`src/rtl/musb_mult_accum.sv`:
```
`default_nettype none
// ============================================================================
// Module   : musb_mult_accum
// Purpose  : 4-stage pipelined signed/unsigned WIDTH x WIDTH multiplier with
//            optional multiply-add / multiply-subtract for the MUSB execute
//            stage. One result per accepted operation; stall freezes the
//            pipe, flush kills everything in flight.
// Config   : MUSB_MULT_ACCUM_EN - when defined, op selects MUL/MADD/MSUB and
//            the accum_in/op pipeline registers plus the accumulate adder are
//            built. When undefined every operation is a plain MUL.
// Ports    : clk, rst (async, active-high)
//            input_a, input_b   - WIDTH-bit operands
//            accum_in           - 2*WIDTH-bit accumulator operand
//            signed_operation   - 1: two's-complement operands
//            op                 - 00 MUL, 01 MADD, 10 MSUB, 11 MUL
//            enable_op          - valid operation this cycle
//            stall, flush       - pipeline control (flush wins over stall)
//            mult_result        - registered 2*WIDTH-bit result
//            active             - any stage holds a valid operation
//            ready              - mult_result holds a valid result
// Revision : 1.0 - initial release
// ============================================================================
module musb_mult_accum #(
  parameter int WIDTH = 32
) (
  input  logic                 clk,
  input  logic                 rst,
  input  logic [WIDTH-1:0]     input_a,
  input  logic [WIDTH-1:0]     input_b,
  input  logic [2*WIDTH-1:0]   accum_in,
  input  logic                 signed_operation,
  input  logic [1:0]           op,
  input  logic                 enable_op,
  input  logic                 stall,
  input  logic                 flush,
  output logic [2*WIDTH-1:0]   mult_result,
  output logic                 active,
  output logic                 ready
);

  localparam int HALF = WIDTH / 2;
  localparam int DW   = 2 * WIDTH;

  // Data moves only on edges that neither stall nor flush.
  logic w_adv;
  assign w_adv = ~stall & ~flush;

  // ---------------- Stage 1: magnitudes ----------------
  // Sign-extend before negating so -2^(WIDTH-1) yields its exact magnitude.
  logic             w_sign_a, w_sign_b;
  logic [WIDTH:0]   w_a_ext, w_b_ext, w_mag_a, w_mag_b;

  assign w_sign_a = signed_operation & input_a[WIDTH-1];
  assign w_sign_b = signed_operation & input_b[WIDTH-1];
  assign w_a_ext  = {w_sign_a, input_a};
  assign w_b_ext  = {w_sign_b, input_b};
  assign w_mag_a  = w_sign_a ? -w_a_ext : w_a_ext;
  assign w_mag_b  = w_sign_b ? -w_b_ext : w_b_ext;

  logic [3:0]       r_valid;
  logic [WIDTH:0]   r_mag_a, r_mag_b;
  logic             r_sign_p1, r_sign_p2, r_sign_p3;

  // ---------------- Stage 2: partial products ----------------
  logic [WIDTH-1:0] w_ll, w_hh;
  logic [WIDTH:0]   w_lh, w_hl;

  assign w_ll = {{HALF{1'b0}}, r_mag_a[HALF-1:0]} * {{HALF{1'b0}}, r_mag_b[HALF-1:0]};
  assign w_lh = {{(HALF+1){1'b0}}, r_mag_a[HALF-1:0]} * {{HALF{1'b0}}, r_mag_b[WIDTH:HALF]};
  assign w_hl = {{HALF{1'b0}}, r_mag_a[WIDTH:HALF]} * {{(HALF+1){1'b0}}, r_mag_b[HALF-1:0]};
  assign w_hh = {{HALF{1'b0}}, r_mag_a[WIDTH-1:HALF]} * {{HALF{1'b0}}, r_mag_b[WIDTH-1:HALF]};

  logic [WIDTH-1:0] r_ll2, r_hh2;
  logic [WIDTH:0]   r_lh2, r_hl2;

  // ---------------- Stage 3: middle sum ----------------
  logic [WIDTH-1:0] r_ll3, r_hh3;
  logic [WIDTH:0]   r_mid3;

  // ---------------- Stage 4: recombine, sign, accumulate ----------------
  logic [WIDTH+HALF-1:0] w_upper;
  logic [DW-1:0]         w_p, w_sp, w_res;

  assign w_upper = {r_hh3, r_ll3[WIDTH-1:HALF]} + {{(HALF-1){1'b0}}, r_mid3};
  assign w_p     = {w_upper, r_ll3[HALF-1:0]};
  assign w_sp    = r_sign_p3 ? -w_p : w_p;

`ifdef MUSB_MULT_ACCUM_EN
  logic [1:0]    r_op1, r_op2, r_op3;
  logic [DW-1:0] r_acc1, r_acc2, r_acc3;

  always_comb begin
    w_res = w_sp;
    case (r_op3)
      2'b01:   w_res = r_acc3 + w_sp;
      2'b10:   w_res = r_acc3 - w_sp;
      default: w_res = w_sp;
    endcase
  end

  always_ff @(posedge clk) begin
    if (w_adv) begin
      r_acc1 <= accum_in;
      r_acc2 <= r_acc1;
      r_acc3 <= r_acc2;
    end
  end
`else
  // op and accum_in have no function in the MUL-only build.
  logic w_unused;
  assign w_unused = ^{op, accum_in};
  assign w_res    = w_sp;
`endif

  // Control, sign and result registers: cleared asynchronously by rst.
  always_ff @(posedge clk or posedge rst) begin
    if (rst) begin
      r_valid     <= '0;
      r_sign_p1   <= 1'b0;
      r_sign_p2   <= 1'b0;
      r_sign_p3   <= 1'b0;
      mult_result <= '0;
`ifdef MUSB_MULT_ACCUM_EN
      r_op1       <= 2'b00;
      r_op2       <= 2'b00;
      r_op3       <= 2'b00;
`endif
    end else begin
      if (flush) begin
        r_valid <= '0;
      end else if (!stall) begin
        r_valid <= {r_valid[2:0], enable_op};
      end
      if (w_adv) begin
        r_sign_p1   <= w_sign_a ^ w_sign_b;
        r_sign_p2   <= r_sign_p1;
        r_sign_p3   <= r_sign_p2;
        mult_result <= w_res;
`ifdef MUSB_MULT_ACCUM_EN
        r_op1       <= op;
        r_op2       <= r_op1;
        r_op3       <= r_op2;
`endif
      end
    end
  end

  // Pure datapath registers: no reset needed, valid flags gate them.
  always_ff @(posedge clk) begin
    if (w_adv) begin
      r_mag_a <= w_mag_a;
      r_mag_b <= w_mag_b;
      r_ll2   <= w_ll;
      r_lh2   <= w_lh;
      r_hl2   <= w_hl;
      r_hh2   <= w_hh;
      r_ll3   <= r_ll2;
      r_hh3   <= r_hh2;
      r_mid3  <= r_lh2 + r_hl2;
    end
  end

  assign active = |r_valid;
  assign ready  = r_valid[3];

endmodule
`default_nettype wire

```
`config.mk`:
```
export PLATFORM = asap7
export DESIGN_NAME = musb_mult_accum
export DESIGN_NICKNAME = d
export VERILOG_FILES = /design/src/rtl/musb_mult_accum.sv
export SDC_FILE = /design/constraint.sdc
export NUM_CORES = 2
export LEC_CHECK = 0
export BUFFER_PORTS_ARGS = -buffer_cell BUFx2_ASAP7_75t_R
export CAP_MARGIN = 40
export CELL_PAD_IN_SITES_DETAIL_PLACEMENT = 1
export CELL_PAD_IN_SITES_GLOBAL_PLACEMENT = 2
export CORE_UTILIZATION = 38
export CORNER = BC
export CTS_CLUSTER_SIZE = 25
export DETAILED_ROUTE_END_ITERATION = 16
export PLACE_DENSITY = 0.79
export SYNTH_ARGS = -nofsm -noshare
export SYNTH_HDL_FRONTEND = slang
export SYNTH_SLANG_ARGS = --single-unit
```
`constraint.sdc`:
```
# times in ps, capacitances in fF
create_clock -name clk -period 690 [get_ports clk]
set_clock_uncertainty 15 [all_clocks]
set_input_delay 69 -clock clk [delete_from_list [all_inputs] [get_ports clk]]
set_output_delay 69 -clock clk [all_outputs]
set_load 5 [all_outputs]
```
==> metrics <==
Non-Filler Instances=8048; Max Fanout on Critical Path=6; Tot GR Track Use=9.685%; critical path arrival=746 ps; grt ovf=0; Top Ports=202; Yosys top cell area share=20.06%; 1st-iter DRT viols=1183; top-count cell post-synth=INVx1; yosys warns=1; IO Port Bufs=135; DR vias=55400; Final Hold Fails=0; final worst-path cycle share=101.3%; dominant synthesized flop cell=DFFHQNx1; Worst Tran Pin Value=251.6 ps; hold-critical path depth=3; # rows=170; Gate Count Post-Synth=7008; final slew viol count=0; max_slew headroom=21.37%; Min-Delay Path Class=input port to register; Final Worst Setup Slack=-9.088 ps; RePlAce Congestion=0.5838; routed wire length=18690 µm; status=complete, but fails checks; share of cells above drive strength 1=36.76%; R2R depth=27; iteration count of the initial detailed-routing pass=4; Commonest cells post-synth=INVx1 (1410), NOR2x1 (1134), FAx1 (790); Tmin final=699.1 ps; CTS Buf Count=24; failing checks=setup timing; Area Growth Syn to Fin=11.49%; Yosys reg bits=364; WS Path Type=register to register; clk root buf=BUFx16f; syn_area_per_cell=0.1147 µm²; Clock Sinks=364; Clock Path Buffers=3; largest net degree at the start of global routing=106; synthesized area=803.7 µm²; Synth area leader=FAx1; drt drc=0; placed cell count=7725; Initial Utilization=38.10%; ANT nets after route=0; Die Height=47.99 µm; endpoint class of the critical path=register; RSZ-0062 raised after global routing=yes; CTS tree=done; Layout Utilization=42.48%; Die Width=47.99 µm; htree depth=1; sequential share of the synthesized area=13.98%; CTS clk-pin slew, worst paths=15 ps; drt via density=6.883; Core Footprint=2109 µm²; Total Nets Final=8531; Post-synth ARST share=19.51%; first-pass GRT wire length=29060 µm; antenna cells=0; Worst-Skew Late Latency=77 ps; largest cells by area after synthesis=FAx1 (20%), NOR2x1 (12%), DFFHQNx1 (11%); DIE AREA=2303 µm²; Worst EP required=737 ps; Yosys cell types=48; vias in the first global route=53440; startpoint types=register; routed len/inst=2.322 µm; HPWL after DPL=15740 µm; # setup viols final=2; fmax=1430 MHz; Max-Cap Viols=0
[cell families after synthesis]
family          after synthesis  share of synthesized area (%)
simple gates               2324                          25.80
buf+inv                    1807                          11.29
fa+ha+maj                   933                          22.40
compound gates              836                          11.69
xor+xnor                    743                          14.83
flops                       364                          13.98
other cells                   1                       0.005442
[cells in the final DEF, fill, tap and decap left out, types with 69 or more instances in the layout]
master,n
INVx1,1405
NOR2x1,1090
FAx1,790
BUFx3,543
XNOR2x2,415
XOR2x2,326
NAND2x1,296
OA21x2,292
DFFHQNx1,284
AND2x2,261
OR2x2,253
AO21x1,217
BUFx2,173
OR3x1,167
BUFx6f,152
MAJx2,143
AOI21x1,118
DFFASRHQNx1,71
TIEHIx1,71
AND3x1,69
[worst max-delay path: stages (launching register included)]
cell and delay (ps):
DFFHQNx2 54, BUFx12f 19, BUFx12f 19, BUFx3 17, NOR2x1 12, XNOR2x2 28, OR3x1 26, NOR2x1 13
FAx1 46, XOR2x2 34, FAx1 30, INVx1 13, FAx1 21, INVx1 15, FAx1 27, MAJx2 28
AOI211x1 17, AO21x2 25, OA211x2 24, AO221x2 31, AO21x1 18, AO221x2 31, OAI21x1 7, AND4x1 26
OR4x1 14, OA211x2 23, AND5x1 28, OR3x1 12
[path summary, 6_finish.rpt]
check | slack (ps) | start | end
setup / recovery | -9 | r_mag_b[17] | r_hh2[30]
hold / removal | 14 | flush | r_valid[0]
setup reg to reg | -9 | r_mag_b[17] | r_hh2[30]
hold reg to reg | 20 | r_hh2[0] | r_hh2[0]
max in group asynchronous | 543 | rst | mult_result[43]
min in group asynchronous | 29 | rst | mult_result[19]
[flip-flops by register name, summed over array words and instances (netlist names)]
register / count
r_hl2: 33
r_mid3: 33
r_sign_p3: 1
r_sign_p1: 1
r_mag_b: 33
mult_result: 64
r_hh3: 32
r_sign_p2: 1
r_lh2: 33
r_ll2: 32
r_hh2: 32
r_ll3: 32
r_mag_a: 33
r_valid: 4
[metal layers]
metal	up-vias	track usage, %	routed length [µm]
M5	0	0.6460	164
M3	2120	19.51	9109
M4	115	1.921	1541
M6	0	0	0
M1	20480	-	-
M7	-	0	0
M2	32680	24.99	7871
[repair_timing]
action                                  in CTS  in global routing
setup buffers                               65                175
hold endpoints to repair                    51                  0
gates cloned                                 0                  4
pin swaps                                   45                212
hold buffers                                36                  0
resized for setup                            9                102
endpoints found under the setup margin      25                 31
[metrics by stage]
stage	hold slack [ps]	instance area, µm²	setup slack [ps]	setup TNS (ps)
floorplan	18.66	812.5	-32.52	-68.46
global placement	19.48	851.1	-29.56	-170.8
detailed placement	19.85	851.7	-31.08	-263.9
CTS	0.2566	874.3	0.05723	0
global route	8.248	896.0	-32.90	-406.8
finish	13.87	896.0	-9.088	-10.30
[final cells by class]
cell class | count | area, µm²
Fill cell | 13690 | 1213
Tie cell | 71 | 3.106
Sequential cell | 364 | 112.5
Clock buffer | 33 | 11.91
Clock inverter | 10 | 1.954
Tap cell | 426 | 12.42
Multi-Input combinational cell | 4836 | 603.7
Inverter | 1410 | 61.75
Timing Repair Buffer | 898 | 88.73
Power is not shown: default switching activity piles up to over one toggle a cycle in this logic, so the estimate is an artifact.
